===== config.mk =====
export PLATFORM = asap7
export DESIGN_NAME = tone_player
export DESIGN_NICKNAME = d
export VERILOG_FILES = /design/src/rtl/tone_pkg.sv /design/src/rtl/tone_divider.sv /design/src/rtl/tone_player.sv
export SDC_FILE = /design/constraint.sdc
export NUM_CORES = 1
export LEC_CHECK = 0
export ABC_AREA = 0
export BUFFER_PORTS_ARGS = -buffer_cell BUFx4_ASAP7_75t_R
export CAP_MARGIN = 10
export CORE_AREA = 1 1 11.2 19
export CORNER = TC
export CTS_CLUSTER_DIAMETER = 8
export CTS_CLUSTER_SIZE = 10
export DETAILED_ROUTE_END_ITERATION = 10
export DIE_AREA = 0 0 12.2 20
export GPL_TIMING_DRIVEN = 0
export PLACE_DENSITY = 0.54
export SYNTH_ARGS = -nofsm -noshare
export SYNTH_HDL_FRONTEND = slang
export SYNTH_HIERARCHICAL = 1
export SYNTH_MINIMUM_KEEP_SIZE = 0
export SYNTH_SLANG_ARGS = --single-unit

===== constraint.sdc =====
# times in ps, capacitances in fF
create_clock -name clk -period 1090 [get_ports clk]
set_input_delay 327 -clock clk [delete_from_list [all_inputs] [get_ports clk]]
set_output_delay 327 -clock clk [all_outputs]
set_load 2 [all_outputs]

===== src/rtl/tone_pkg.sv =====
// ============================================================================
// tone_pkg
// Note-code constants, pitch table and FSM state type for tone_player.
// Revision: 1.0
// ============================================================================
`default_nettype none

package tone_pkg;

    localparam int         CODE_NUM_PITCH = 9;
    localparam logic [3:0] CODE_REST_MIN  = 4'd9;
    localparam logic [3:0] CODE_NONE      = 4'hF;

    typedef enum logic [2:0] {
        ST_IDLE   = 3'd0,
        ST_REQ    = 3'd1,
        ST_SETTLE = 3'd2,
        ST_PLAY   = 3'd3,
        ST_GAP    = 3'd4
    } state_t;

    // Pitch in Hz for each code; rests map to 0.
    function automatic int note_freq(input int code);
        case (code)
            0:       return 196;
            1:       return 220;
            2:       return 247;
            3:       return 262;
            4:       return 294;
            5:       return 330;
            6:       return 392;
            7:       return 440;
            8:       return 523;
            default: return 0;
        endcase
    endfunction

    function automatic int half_period(input int clk_hz, input int code);
        int f;
        f = note_freq(code);
        return (f == 0) ? 0 : clk_hz / (2 * f);
    endfunction

    // The lowest pitch (code 0) has the longest half-period.
    function automatic int max_half(input int clk_hz);
        return half_period(clk_hz, 0);
    endfunction

endpackage

`default_nettype wire


===== src/rtl/tone_divider.sv =====
// ============================================================================
// tone_divider
// Loadable half-period counter toggling a square-wave output.
// Revision: 1.0
// ============================================================================
`default_nettype none

module tone_divider #(
    parameter int WIDTH = 18
) (
    input  logic             clk,
    input  logic             rst,
    input  logic             clear,
    input  logic             hold,
    input  logic [WIDTH-1:0] half,
    output logic             speaker
);

    logic [WIDTH-1:0] period;
    logic [WIDTH-1:0] count;

    // A zero period (rest) leaves the output parked low.
    always_ff @(posedge clk or negedge rst) begin
        if (!rst) begin
            period  <= '0;
            count   <= '0;
            speaker <= 1'b0;
        end else if (clear) begin
            period  <= half;
            count   <= '0;
            speaker <= 1'b0;
        end else if (!hold && period != '0) begin
            if (count == period - WIDTH'(1)) begin
                count   <= '0;
                speaker <= ~speaker;
            end else begin
                count <= count + WIDTH'(1);
            end
        end
    end

endmodule

`default_nettype wire


===== src/rtl/tone_player.sv =====
// ============================================================================
// tone_player
// Beat-timed tone synthesizer: requests a note per beat, latches it, plays it.
// Optional silent articulation tail per beat: define TONE_ARTIC_GAP_EN.
// Revision: 1.0
// ============================================================================
`default_nettype none

module tone_player
    import tone_pkg::*;
#(
    parameter int CLK_HZ          = 50_000_000,
    parameter int BEAT_CYCLES     = 12_500_000,
    parameter int TRIG_LOW_CYCLES = 4,
    parameter int SETTLE_CYCLES   = 8,
    parameter int GAP_CYCLES      = 1_250_000
) (
    input  logic       clk,
    input  logic       rst,
    input  logic       en,
    input  logic [3:0] tune_code,
    output logic       trigger,
    output logic       speaker,
    output logic [3:0] note,
    output logic       note_valid
);

    localparam int            BW        = $clog2(BEAT_CYCLES);
    localparam int            DW        = $clog2(max_half(CLK_HZ)) + 1;
    localparam logic [BW-1:0] TRIG_LAST = BW'(TRIG_LOW_CYCLES - 1);
    localparam logic [BW-1:0] LATCH_AT  = BW'(SETTLE_CYCLES - 1);
    localparam logic [BW-1:0] GAP_AT    = BW'(BEAT_CYCLES - GAP_CYCLES - 1);
    localparam logic [BW-1:0] BEAT_LAST = BW'(BEAT_CYCLES - 1);
`ifdef TONE_ARTIC_GAP_EN
    localparam bit GAP_EN = 1'b1;
`else
    localparam bit GAP_EN = 1'b0;
`endif

    state_t          state;
    state_t          state_nx;
    logic [BW-1:0]   beat_cnt;
    logic [DW-1:0]   half_tbl [CODE_NUM_PITCH];
    logic [DW-1:0]   div_half;
    logic            beat_end;
    logic            latch;
    logic            div_clear;
    logic            div_hold;
    logic            tone_out;

    for (genvar i = 0; i < CODE_NUM_PITCH; i++) begin : g_half_tbl
        localparam int HP = half_period(CLK_HZ, i);
        assign half_tbl[i] = DW'(HP);
    end

    assign beat_end = (beat_cnt == BEAT_LAST);

    // Load the incoming code at the latch; otherwise track the held note.
    always_comb begin
        div_half = '0;
        if (latch) begin
            if (tune_code < CODE_REST_MIN) div_half = half_tbl[tune_code];
        end else if (note < CODE_REST_MIN) begin
            div_half = half_tbl[note];
        end
    end

    always_comb begin
        state_nx = state;
        latch    = 1'b0;
        case (state)
            ST_IDLE:   if (en) state_nx = ST_REQ;
            ST_REQ:    if (beat_cnt == TRIG_LAST) state_nx = ST_SETTLE;
            ST_SETTLE: begin
                if (beat_cnt == LATCH_AT) begin
                    state_nx = ST_PLAY;
                    latch    = 1'b1;
                end
            end
            ST_PLAY: begin
                if (beat_end)                          state_nx = en ? ST_REQ : ST_IDLE;
                else if (GAP_EN && beat_cnt == GAP_AT) state_nx = ST_GAP;
            end
            ST_GAP:    if (beat_end) state_nx = en ? ST_REQ : ST_IDLE;
            default:   state_nx = ST_IDLE;
        endcase
    end

    always_ff @(posedge clk or negedge rst) begin
        if (!rst) begin
            state      <= ST_IDLE;
            beat_cnt   <= '0;
            note       <= CODE_NONE;
            note_valid <= 1'b0;
        end else begin
            state <= state_nx;
            if (state == ST_IDLE || beat_end) beat_cnt <= '0;
            else                              beat_cnt <= beat_cnt + BW'(1);
            if (latch) begin
                note       <= tune_code;
                note_valid <= (tune_code < CODE_REST_MIN);
            end
        end
    end

    // Clearing on the IDLE-entry edge makes the speaker low in the first IDLE cycle.
    assign div_clear = (state == ST_IDLE) || latch || (beat_end && !en);
    assign div_hold  = (state == ST_GAP);

    tone_divider #(
        .WIDTH (DW)
    ) u_divider (
        .clk     (clk),
        .rst     (rst),
        .clear   (div_clear),
        .hold    (div_hold),
        .half    (div_half),
        .speaker (tone_out)
    );

    assign trigger = (state != ST_REQ);
    assign speaker = tone_out && (state != ST_GAP);

endmodule

`default_nettype wire


==> metrics, run 1 <==
drt total wl=1.46 mm; mapped cell area=69.5 um2; Core Region=181 um2; area leader, netlist=DFFASRHQNx1; Max-Cap Viols=0; outcome=completed; Clk network pwr share=15.3%; nets=621; min-delay worst type=reg -> reg; Syn Inst Count=525; largest net degree at the start of global routing=69; hold path depth=1; Die Y=20 um; htree depth=3; Rel. slew slack=39.2%; flops & latches, synth=68; placed insts=735; maximum clock insertion buffer count=2; Root Driver=BUFx4; Worst-Skew Late Latency=64 ps; post-CTS repair timing setup buffer count=0; CP peak stage delay=73 ps; CP Buf/Inv Count=3; vias per cell=6.58; TritonCTS clock tree=built; post-layout util=43.9%; setup TNS=0 ps; cell family with most CP delay=buffers and inverters; cts hold-fix bufs=0; synth top area cells=DFFASRHQNx1, AO21x1, NAND2x1; Gate power share=54.8%; IR drop worst, VDD=1.67 mV; CP endpoint kind=output port; Via Count=4,939; Worst Setup Start Kind=flip-flop; leakage=0.0551 uW; total power=376 uW; internal cell power=223 uW; most frequent cells in the layout=DFFASRHQNx1, TIEHIx1, AO21x1; r2r setup slk=594 ps; Die X=12.2 um; IO Port Bufs=11; vias in the first global route=4,742; YS warnings=33; clk sinks=68; total die area=244 um2; Ports=14; Residual DRC=0; final-report max-slew violation count=0; Post-CTS Resized=0; Final setup viols=0; WL/cell=1.94 um; RSZ-0062 raised after global routing=no; crit-path max FO=10; Synth top area share=37.1%; Period minus WS final=581 ps; CP Cell Sequence=BUFx2, INVx1, BUFx4; prevailing post-synth register cell=DFFASRHQNx1; number of library cell types mapped by synthesis=36; category of the most critical setup path=reg -> out; Routed Antenna Nets=0; Final Wtd Congestion=0.508; Layout area overhead=14.1%; Congestion Overflow GR=0; clock transition at the registers of the reported paths=22 ps; Sw Pwr=153 uW; Worst-Margin Slew=195 ps; Total GRT Usage=7.52%; required time of the critical path=763 ps; Avg Inst Size Synth=0.132 um2; final critical-path share of the clock period=53.3%; DRT Pass-1 Iters=3; initial DRC count=98; Hold Path End=beat_cnt[21]$_DFF_PN0_; FF-to-FF End=u_divider/count[17]$_DFFE_PN0P_; Inserted Diodes=0; async set-reset flop share out of synthesis=100%; slowest CP cell=DFFASRHQNx1; Hold Startpoint=beat_cnt[21]$_DFF_PN0_; share of cells above drive strength 1=23.9%; Flop pwr share=30.0%; post-route insts no fill=751; reg2reg start=beat_cnt[0]$_DFF_PN0_; Net Sw Frac=40.6%; Worst Reg-to-Reg Cells=11; sequential area share after synthesis=37.1%; PD cells=4740 mW/mm2; FP Rows=66; total CTS buffers=9; global-route wire length before repair=2.34 mm; Setup Skew=4.60 ps; Final Hold Viols=0; hpwl dp=1.15 mm; initial core utilization=38.4%; Peak Freq=1720 MHz; critical path arrival=254 ps
## power groups by stage
stage | Combinational (uW) | Sequential [uW] | Clock [uW]
floorplan | 179 | 111 | 0
global placement | 204 | 114 | 0
detailed placement | 206 | 115 | 0
CTS | 206 | 113 | 58.8
global route | 215 | 115 | 61.2
finish | 206 | 113 | 57.5
## flip-flops by register name (all words and copies together) (netlist names)
name               count
u_divider/period      18
u_divider/count       18
beat_cnt              24
state                  2
note_valid             1
u_divider/speaker      1
note                   4
## layer usage
metal | up-vias | wire length [um] | GRT usage, %
M1 | 1960 | - | -
M2 | 2832 | 465 | 13.0
M3 | 125 | 927 | 19.3
M4 | 22 | 40 | 1.21
M5 | 0 | 27 | 2.07
M6 | 0 | 0 | 0
M7 | - | 0 | 0
## per-stage QoR
stage | area, um2 | setup slack, ps | hold slack [ps]
floorplan | 72.4 | 513 | 58.4
global placement | 77.4 | 468 | 63.4
detailed placement | 77.4 | 468 | 63.6
CTS | 79.3 | 506 | 63.0
global route | 79.3 | 497 | 65.2
finish | 79.3 | 509 | 62.5
## worst register-to-register path: stages, from the launching register on
cell	delay [ps]
DFFASRHQNx1	77
OR5x1	52
BUFx3	27
OR5x1	65
OR4x1	44
NAND2x1	12
BUFx2	28
AOI21x1	23
OR5x1	62
OR3x1	38
XOR2x2	36
AND2x4	18
## synthesized netlist by cell type, drive strengths merged (16+ instances only)
cell / count
OA21: 23
DFFASRHQN: 68
AO21: 59
AND3: 39
NAND2: 58
OR3: 25
AND2: 18
BUF: 32
NOR2: 25
INV: 34
AND4: 16
## logic make-up after synthesis
kind of cell	after synthesis	synth area share (%)
other	3	0.189
AO/OA/AOI/OAI	129	19.8
XOR/XNOR	23	5.31
flip-flops	68	37.1
adder cells (fa/ha/maj)	1	0.189
buffers and inverters	66	5.64
AND/OR/NAND/NOR	235	31.8
## layout make-up
cell class	count	area, um2
tie cells	70	3.06
flip-flops and latches	68	25.8
fillers	990	102
clock inverters	2	0.160
repair buffers	11	1.12
inverters	34	1.49
plain buffers	32	2.43
multi-input cells	388	39.7
well taps	132	3.85
clock buffers	14	1.75
## worst max path at each step
stage,from,endpoint,slack (ps),cells past startpoint
after detailed placement,en,u_divider/count[17]$_DFFE_PN0P_,468,9
final,note[1]$_DFFE_PN1P_,note[1],509,3
after floorplan,en,u_divider/count[17]$_DFFE_PN0P_,513,8
after global placement,en,u_divider/count[17]$_DFFE_PN0P_,468,9
after global routing,note[1]$_DFFE_PN1P_,note[1],497,3
after CTS,note[1]$_DFFE_PN1P_,note[1],506,3
Power figures use the tool's default switching activity.
==> run 2: changes to the inputs <==
--- a/config.mk
+++ b/config.mk
@@ -5,15 +5,15 @@
 export SDC_FILE = /design/constraint.sdc
 export NUM_CORES = 1
 export LEC_CHECK = 0
-export ABC_AREA = 0
+export ABC_AREA = 1
 export BUFFER_PORTS_ARGS = -buffer_cell BUFx4_ASAP7_75t_R
 export CAP_MARGIN = 10
-export CORE_AREA = 1 1 11.2 19
+export CORE_AREA = 1 1 12.5 21.2
 export CORNER = TC
 export CTS_CLUSTER_DIAMETER = 8
 export CTS_CLUSTER_SIZE = 10
 export DETAILED_ROUTE_END_ITERATION = 10
-export DIE_AREA = 0 0 12.2 20
+export DIE_AREA = 0 0 13.5 22.2
 export GPL_TIMING_DRIVEN = 0
 export PLACE_DENSITY = 0.54
 export SYNTH_ARGS = -nofsm -noshare
==> constraint.sdc (replaced) <==
# times in ps, capacitances in fF
create_clock -name clk -period 580 [get_ports clk]
set_input_delay 174 -clock clk [delete_from_list [all_inputs] [get_ports clk]]
set_output_delay 174 -clock clk [all_outputs]
set_load 2 [all_outputs]
==> run 2 against run 1 <==
Setup slack worse by 370 ps. Die area increased by 23%. Design area up 23%. Final cell count grew 23%. Via count grew 12%. Wire length grew 18%. Global-route usage is 0.085 points higher. First-iteration DRC count is 53% lower. Utilization decreased by 1.0 points. Sequential share of layout area decreased by 6.2 points.
==> metrics, run 2 <==
synth top area cells=DFFASRHQNx1, NOR2x1, NAND2x1 (was DFFASRHQNx1, AO21x1, NAND2x1); post-CTS repair timing setup buffer count=0 (unchanged); final critical-path share of the clock period=75.7%; maximum clock insertion buffer count=2 (unchanged); Final Hold Viols=0 (unchanged); Period minus WS final=439 ps; most common cell after layout, fill and taps aside=NOR2x1; sequential area share after synthesis=29.3% (was 37.1%); Avg Inst Size Synth=0.129 um2 (was 0.132 um2); clock transition at the registers of the reported paths=22 ps (about the same); Worst-Skew Late Latency=66 ps (was 64 ps); Setup Skew=4.89 ps (was 4.60 ps); IO Port Bufs=12 (was 11); Hold Path End=note_valid$_DFFE_PN0P_ (was beat_cnt[21]$_DFF_PN0_); initial core utilization=38.4% (about the same); final-report max-slew violation count=0 (unchanged); vias per cell=5.99 (was 6.58); Layout area overhead=11.5% (was 14.1%); most numerous cell in the Yosys netlist=NOR2x1 (was DFFASRHQNx1); Die X=13.5 um (was 12.2 um); prevailing post-synth register cell=DFFASRHQNx1 (unchanged); Rel. slew slack=34.2% (was 39.2%); crit-path max FO=10 (unchanged); Routed Antenna Nets=0 (unchanged); min-delay worst type=reg -> reg (unchanged); Root Driver=BUFx4 (unchanged); Max-Cap Viols=0 (unchanged); Total GRT Usage=7.61% (was 7.52%); largest net degree at the start of global routing=69 (unchanged); Largest Register=beat_cnt (unchanged); fillers=1,210 (was 990); drt total wl=1.73 mm (was 1.46 mm); RSZ-0062 raised after global routing=no (unchanged); critical path arrival=488 ps (was 254 ps); outcome=completed (unchanged); Worst Setup Start Kind=flip-flop (unchanged); fin area=97.9 um2 (was 79.3 um2); FP Rows=74 (was 66); Worst Reg-to-Reg Cells=13 (was 11); Commonest cells post-synth=NOR2x1, NAND2x1, DFFASRHQNx1 (was DFFASRHQNx1, AO21x1, NAND2x1); setup TNS=0 ps (unchanged); initial DRC count=46 (was 98); Peak Freq=2280 MHz; Via Count=5,535 (was 4,939); r2r setup slk=141 ps (was 594 ps); async set-reset flop share out of synthesis=100% (unchanged); htree depth=3 (unchanged); Residual DRC=0 (unchanged); WL/cell=1.87 um (was 1.94 um); required time of the critical path=629 ps (was 763 ps); Core Region=229 um2 (was 181 um2); Congestion Overflow GR=0 (unchanged); hold path depth=1 (unchanged); Final setup viols=0 (unchanged); Final Wtd Congestion=0.561 (was 0.508); cts hold-fix bufs=0 (unchanged); clk sinks=68 (unchanged); leakage=0.0721 uW (was 0.0551 uW); DRT Pass-1 Iters=2 (was 3); PD cells=7960 mW/mm2 (was 4740 mW/mm2); reg2reg start=beat_cnt[22]$_DFF_PN0_ (was beat_cnt[0]$_DFF_PN0_); Hold Startpoint=note_valid$_DFFE_PN0P_ (was beat_cnt[21]$_DFF_PN0_); Largest register FFs=24 (unchanged); total CTS buffers=9 (unchanged); IR drop worst, VDD=1.83 mV (was 1.67 mV); flops & latches, synth=68 (unchanged); Worst-Margin Slew=211 ps (was 195 ps); nets=779 (was 621); CP endpoint kind=flip-flop (was output port); number of library cell types mapped by synthesis=42 (was 36); Largest regs=beat_cnt: 24 flops, u_divider/count: 18 flops, u_divider/period: 18 flops (unchanged); Critical Path Start=beat_cnt[22]$_DFF_PN0_ (was note[1]$_DFFE_PN1P_); Ports=14 (unchanged); category of the most critical setup path=reg -> reg (was reg -> out); Inserted Diodes=0 (unchanged); Die Y=22.2 um (was 20 um); share of cells above drive strength 1=24.4% (was 23.9%); most frequent cells in the layout=NOR2x1, NAND2x1, DFFASRHQNx1, TIEHIx1, INVx1 (was DFFASRHQNx1, TIEHIx1, AO21x1); mapped cell area=87.8 um2 (was 69.5 um2); global-route wire length before repair=2.82 mm (was 2.34 mm); total die area=300 um2 (was 244 um2); cell area after placement=96.3 um2 (was 77.4 um2); hpwl dp=1.41 mm (was 1.15 mm); vias in the first global route=5,567 (was 4,742); Syn Inst Count=682 (was 525); Synth top area share=29.3% (was 37.1%); YS warnings=33 (unchanged); Post-CTS Resized=0 (unchanged); FF-to-FF End=u_divider/count[12]$_DFFE_PN0P_ (was u_divider/count[17]$_DFFE_PN0P_); TritonCTS clock tree=built (unchanged); area leader, netlist=DFFASRHQNx1 (unchanged)
==> run 2: changes by cell type after synthesis, sizes merged, moves of 15 or more <==
cell / change
AO21: -22
AOI21: +15
INV: +37
NAND2: +60
NOR2: +107
OAI21: +40
OR3: -19
==> run 2: cell type report <==
| cell class | instances | area [um2] | share of cell area [%] |
|---|---|---|---|
| inverters | 71 | 3.34 | 3.41 |
| multi-input cells | 511 | 55.5 | 56.6 |
| well taps | 148 | 4.32 | 4.41 |
| repair buffers | 12 | 1.22 | 1.25 |
| clock inverters | 3 | 0.248 | 0.253 |
| tie cells | 70 | 3.06 | 3.13 |
| clock buffers | 12 | 1.37 | 1.40 |
| flip-flops and latches | 68 | 25.8 | 26.3 |
| plain buffers | 29 | 3.13 | 3.20 |
==> run 2: logic make-up (layout without fill, tap and decap cells) <==
| family | count (synthesis) | in the layout | share of synthesized area, % |
|---|---|---|---|
| other | 3 | 70 | 0.149 |
| buffers and inverters | 100 | 127 | 7.37 |
| AND/OR/NAND/NOR | 345 | 345 | 40.5 |
| AO/OA/AOI/OAI | 133 | 133 | 16.6 |
| flip-flops | 68 | 68 | 29.3 |
| XOR/XNOR | 33 | 33 | 6.06 |
==> run 2: worst max-delay path, stage by stage, from the launching register on <==
cell         delay (ps)
DFFASRHQNx1          87
NAND2x2              36
NOR2x1               25
NAND2x2              19
NOR2x2               24
NAND3x2              38
BUFx12f              33
NAND2x1              22
NOR2x1               26
INVx2                13
BUFx4f               27
AND2x2               27
XOR2x2               30
NOR2x2               10
==> run 2: through the flow <==
stage / std cells / hold slack, ps / util, % / setup slack [ps] / power (uW)
4_1_cts: 924 / 56.5 / 42.8 / 137 / 788
6_report: 924 / 56.4 / 42.8 / 141 / 779
3_3_place_gp: 909 / 57.1 / 42.1 / 133 / 687
2_1_floorplan: 749 / 55.2 / - / 184 / 624
3_5_place_dp: 909 / 57.1 / 42.1 / 130 / 690
5_1_grt: 924 / 57.8 / 42.8 / 123 / 817
==> run 2: power breakdown <==
| group | internal [uW] | switching (uW) | total (uW) | leakage [uW] |
|---|---|---|---|---|
| Combinational | 208 | 275 | 484 | 0.0595 |
| Sequential | 155 | 42.7 | 198 | 0.0106 |
| Clock | 44.9 | 52.7 | 97.6 | 0.00197 |
| Total | 409 | 371 | 779 | 0.0721 |
==> run 2: worst max path at each step <==
stage / end / slack, ps / depth (start not counted)
final: u_divider/count[12]$_DFFE_PN0P_ / 141 / 13
after global routing: u_divider/count[3]$_DFFE_PN0P_ / 123 / 14
after CTS: u_divider/period[5]$_DFFE_PN0P_ / 137 / 11
after detailed placement: u_divider/count[16]$_DFFE_PN0P_ / 130 / 10
after global placement: u_divider/count[16]$_DFFE_PN0P_ / 133 / 10
after floorplan: u_divider/count[12]$_DFFE_PN0P_ / 184 / 13
==> run 2: metal layers <==
| metal | GRT usage [%] | routed length, um |
|---|---|---|
| M2 | 13.5 | 568 |
| M3 | 19.2 | 1070 |
| M4 | 1.31 | 48 |
| M5 | 2.26 | 42 |
| M6 | 0 | 0 |
| M7 | 0 | 0 |
==> run 3: changes to the inputs <==
==> constraint.sdc (replaced) <==
# times in ps, capacitances in fF
create_clock -name clk -period 420 [get_ports clk]
set_input_delay 126 -clock clk [delete_from_list [all_inputs] [get_ports clk]]
set_output_delay 126 -clock clk [all_outputs]
set_load 2 [all_outputs]
==> run 3 against run 2 <==
Count of clock-buffer cells in the layout stayed put. Setup slack got worse by 120 ps. Combinational power is 48% higher. Critical path type unchanged.
==> metrics, run 3 (synthesized netlist as in run 2, its figures left out) <==
category of the most critical setup path=reg -> reg (unchanged); most common cell after layout, fill and taps aside=NOR2x1 (unchanged); fin area=101 um2 (was 97.9 um2); share of cells above drive strength 1=27.9% (was 24.4%); Residual DRC=0 (unchanged); clock transition at the registers of the reported paths=23 ps (was 22 ps); Worst Reg-to-Reg Cells=13 (unchanged); clk sinks=68 (unchanged); post-route insts no fill=961 (was 924); Setup Skew=4.84 ps (was 4.89 ps); Via Count=5,787 (was 5,535); FP Rows=74 (unchanged); largest net degree at the start of global routing=69 (unchanged); Ports=14 (unchanged); total die area=300 um2 (unchanged); hpwl dp=1.41 mm (unchanged); Die Y=22.2 um (unchanged); Period minus WS final=402 ps (was 439 ps); initial core utilization=38.4% (unchanged); Hold Startpoint=note_valid$_DFFE_PN0P_ (unchanged); pre-CTS setup slack=-18.7 ps (was 130 ps); htree depth=3 (unchanged); placed insts=909 (unchanged); cell depth of the worst setup path=13 (unchanged); Worst Setup Start Kind=flip-flop (unchanged); Largest register FFs=24 (unchanged); Root Driver=BUFx4 (unchanged); CP endpoint kind=flip-flop (unchanged); M3 routed WL=1.10 mm (was 1.07 mm); leakage=0.0784 uW (was 0.0721 uW); Final setup viols=0 (unchanged); IO Port Bufs=12 (unchanged); cell area after placement=96.3 um2 (unchanged); cts hold-fix bufs=0 (unchanged); hold path depth=1 (unchanged); critical path arrival=450 ps (was 488 ps); r2r setup slk=18 ps (was 141 ps); final-report max-slew violation count=0 (unchanged); final critical-path share of the clock period=95.7% (was 75.7%); post-layout util=44.3% (was 42.8%); crit-path max FO=10 (unchanged); Routed Antenna Nets=0 (unchanged); min setup slack post-route=18.1 ps (was 141 ps); DRT Pass-1 Iters=3 (was 2); PD cells=11,000 mW/mm2 (was 7960 mW/mm2); Worst-Skew Late Latency=66 ps (about the same); vias per cell=6.02 (was 5.99); Peak Freq=2490 MHz (was 2280 MHz); DR WL M4=54 um (was 48 um); Worst-Margin Slew=211 ps (about the same); FF-to-FF End=u_divider/count[3]$_DFFE_PN0P_ (was u_divider/count[12]$_DFFE_PN0P_); Inserted Diodes=0 (unchanged); Die X=13.5 um (unchanged); multi-input logic area=55.5 um2 (about the same); Final Hold Viols=0 (unchanged); required time of the critical path=469 ps (was 629 ps); total CTS buffers=9 (unchanged); nets=816 (was 779); TritonCTS clock tree=built (unchanged); FF+latch area=25.8 um2 (unchanged); Largest regs=beat_cnt: 24 flops, u_divider/count: 18 flops, u_divider/period: 18 flops (unchanged); Congestion Overflow GR=0 (unchanged); outcome=completed (unchanged); Rel. slew slack=34.2% (about the same); WL M2=578 um (was 568 um); maximum clock insertion buffer count=2 (unchanged); drt total wl=1.78 mm (was 1.73 mm); Core Region=229 um2 (unchanged); IR drop worst, VDD=2.56 mV (was 1.83 mV); Hold Path End=note_valid$_DFFE_PN0P_ (unchanged); WL/cell=1.85 um (was 1.87 um); slowest CP cell=DFFASRHQNx1 (unchanged); global-route wire length before repair=2.87 mm (was 2.82 mm); Max-Cap Viols=0 (unchanged); vias in the first global route=5,709 (was 5,567); Layout area overhead=15.3% (was 11.5%); CP peak stage delay=74 ps (was 87 ps); CP Buf/Inv Count=2 (was 3); reg2reg start=u_divider/period[3]$_DFFE_PN0P_ (was beat_cnt[22]$_DFF_PN0_); Total GRT Usage=7.75% (was 7.61%); most frequent cells in the layout=NOR2x1, NAND2x1, DFFASRHQNx1, TIEHIx1, INVx1 (unchanged); initial DRC count=32 (was 46); CP Cell Sequence=NAND2x1, NOR2x2, BUFx3, AOI21x1, NOR2x1, XOR2x2, NOR2x1, NAND2x1, NOR3x1, AOI21x1, NOR2x2, BUFx12f, NOR2x2 (was NAND2x2, NOR2x1, NAND2x2, NOR2x2, NAND3x2, BUFx12f, NAND2x1, NOR2x1, INVx2, BUFx4f, AND2x2, XOR2x2, NOR2x2); min-delay worst type=reg -> reg (unchanged); Largest Register=beat_cnt (unchanged); Final Wtd Congestion=0.561 (unchanged); cell family with most CP delay=simple AND/OR/NAND/NOR gates (unchanged); fillers=1,244 (was 1,210); Critical Path Most Common Cell=NOR2x2
[run 3: cell types whose count changed in the layout (fill, tap and decap cells not counted)]
cell,previous run,this run
BUFx3,9,47
NAND2x1,100,99
NAND2x2,18,19
BUFx2,10,9
[run 3: power breakdown]
group | switching [uW] | leakage (uW) | internal (uW)
Clock | 73.3 | 0.00197 | 62.0
Combinational | 397 | 0.0658 | 320
Sequential | 50.7 | 0.0106 | 215
Total | 521 | 0.0784 | 597
[run 3: how the worst max path moves through the flow]
stage / to / slack, ps / from
after floorplan: u_divider/count[12]$_DFFE_PN0P_ / 24 / beat_cnt[16]$_DFF_PN0_
after global placement: u_divider/count[12]$_DFFE_PN0P_ / -15 / beat_cnt[22]$_DFF_PN0_
after detailed placement: u_divider/count[12]$_DFFE_PN0P_ / -19 / beat_cnt[22]$_DFF_PN0_
after CTS: u_divider/count[8]$_DFFE_PN0P_ / 2 / u_divider/period[3]$_DFFE_PN0P_
after global routing: u_divider/count[3]$_DFFE_PN0P_ / -1 / u_divider/period[3]$_DFFE_PN0P_
final: u_divider/count[3]$_DFFE_PN0P_ / 18 / u_divider/period[3]$_DFFE_PN0P_
[run 3: what timing repair did]
action / CTS / global route
setup endpoints to repair: 24 / 12
pin swaps: 2 / 4
cloned: 0 / 0
setup buffers: 23 / 14
resized for setup: 1 / 1
[run 3: per-layer routing]
layer | vias to the layer above | track usage, % | part of all wire (%)
M6 | 0 | 0 | 0
M2 | 3275 | 13.7 | 33
M3 | 134 | 19.6 | 62
M1 | 2341 | - | -
M4 | 37 | 1.31 | 3.0
M5 | 0 | 2.26 | 2.4
M7 | - | 0 | 0
[run 3: layout make-up]
cell class,count,area share [%]
timing repair buffer,49,4.41
tie,70,3.02
sequential,68,25.5
clock buffer,12,1.35
clock inverter,3,0.245
inverter,71,3.30
multi-input combinational,511,54.8
buffer,29,3.11
tap,148,4.26
[run 3: through the flow]
| step | power [uW] | setup TNS, ps | hold slack, ps |
|---|---|---|---|
| final | 1120 | 0 | 56.1 |
| after global routing | 1170 | -3.49 | 57.8 |
| after CTS | 1110 | 0 | 56.5 |
| after detailed placement | 953 | -312 | 57.1 |
| after global placement | 949 | -281 | 57.1 |
| after floorplan | 862 | 0 | 55.2 |
[run 3: worst reg2reg max path: cells and delay by family, from the launching register on]
kind,cells,stage delay (ps)
XOR/XNOR,1,35
buffers and inverters,2,60
AND/OR/NAND/NOR,8,174
flip-flops,1,74
AO/OA/AOI/OAI,2,42
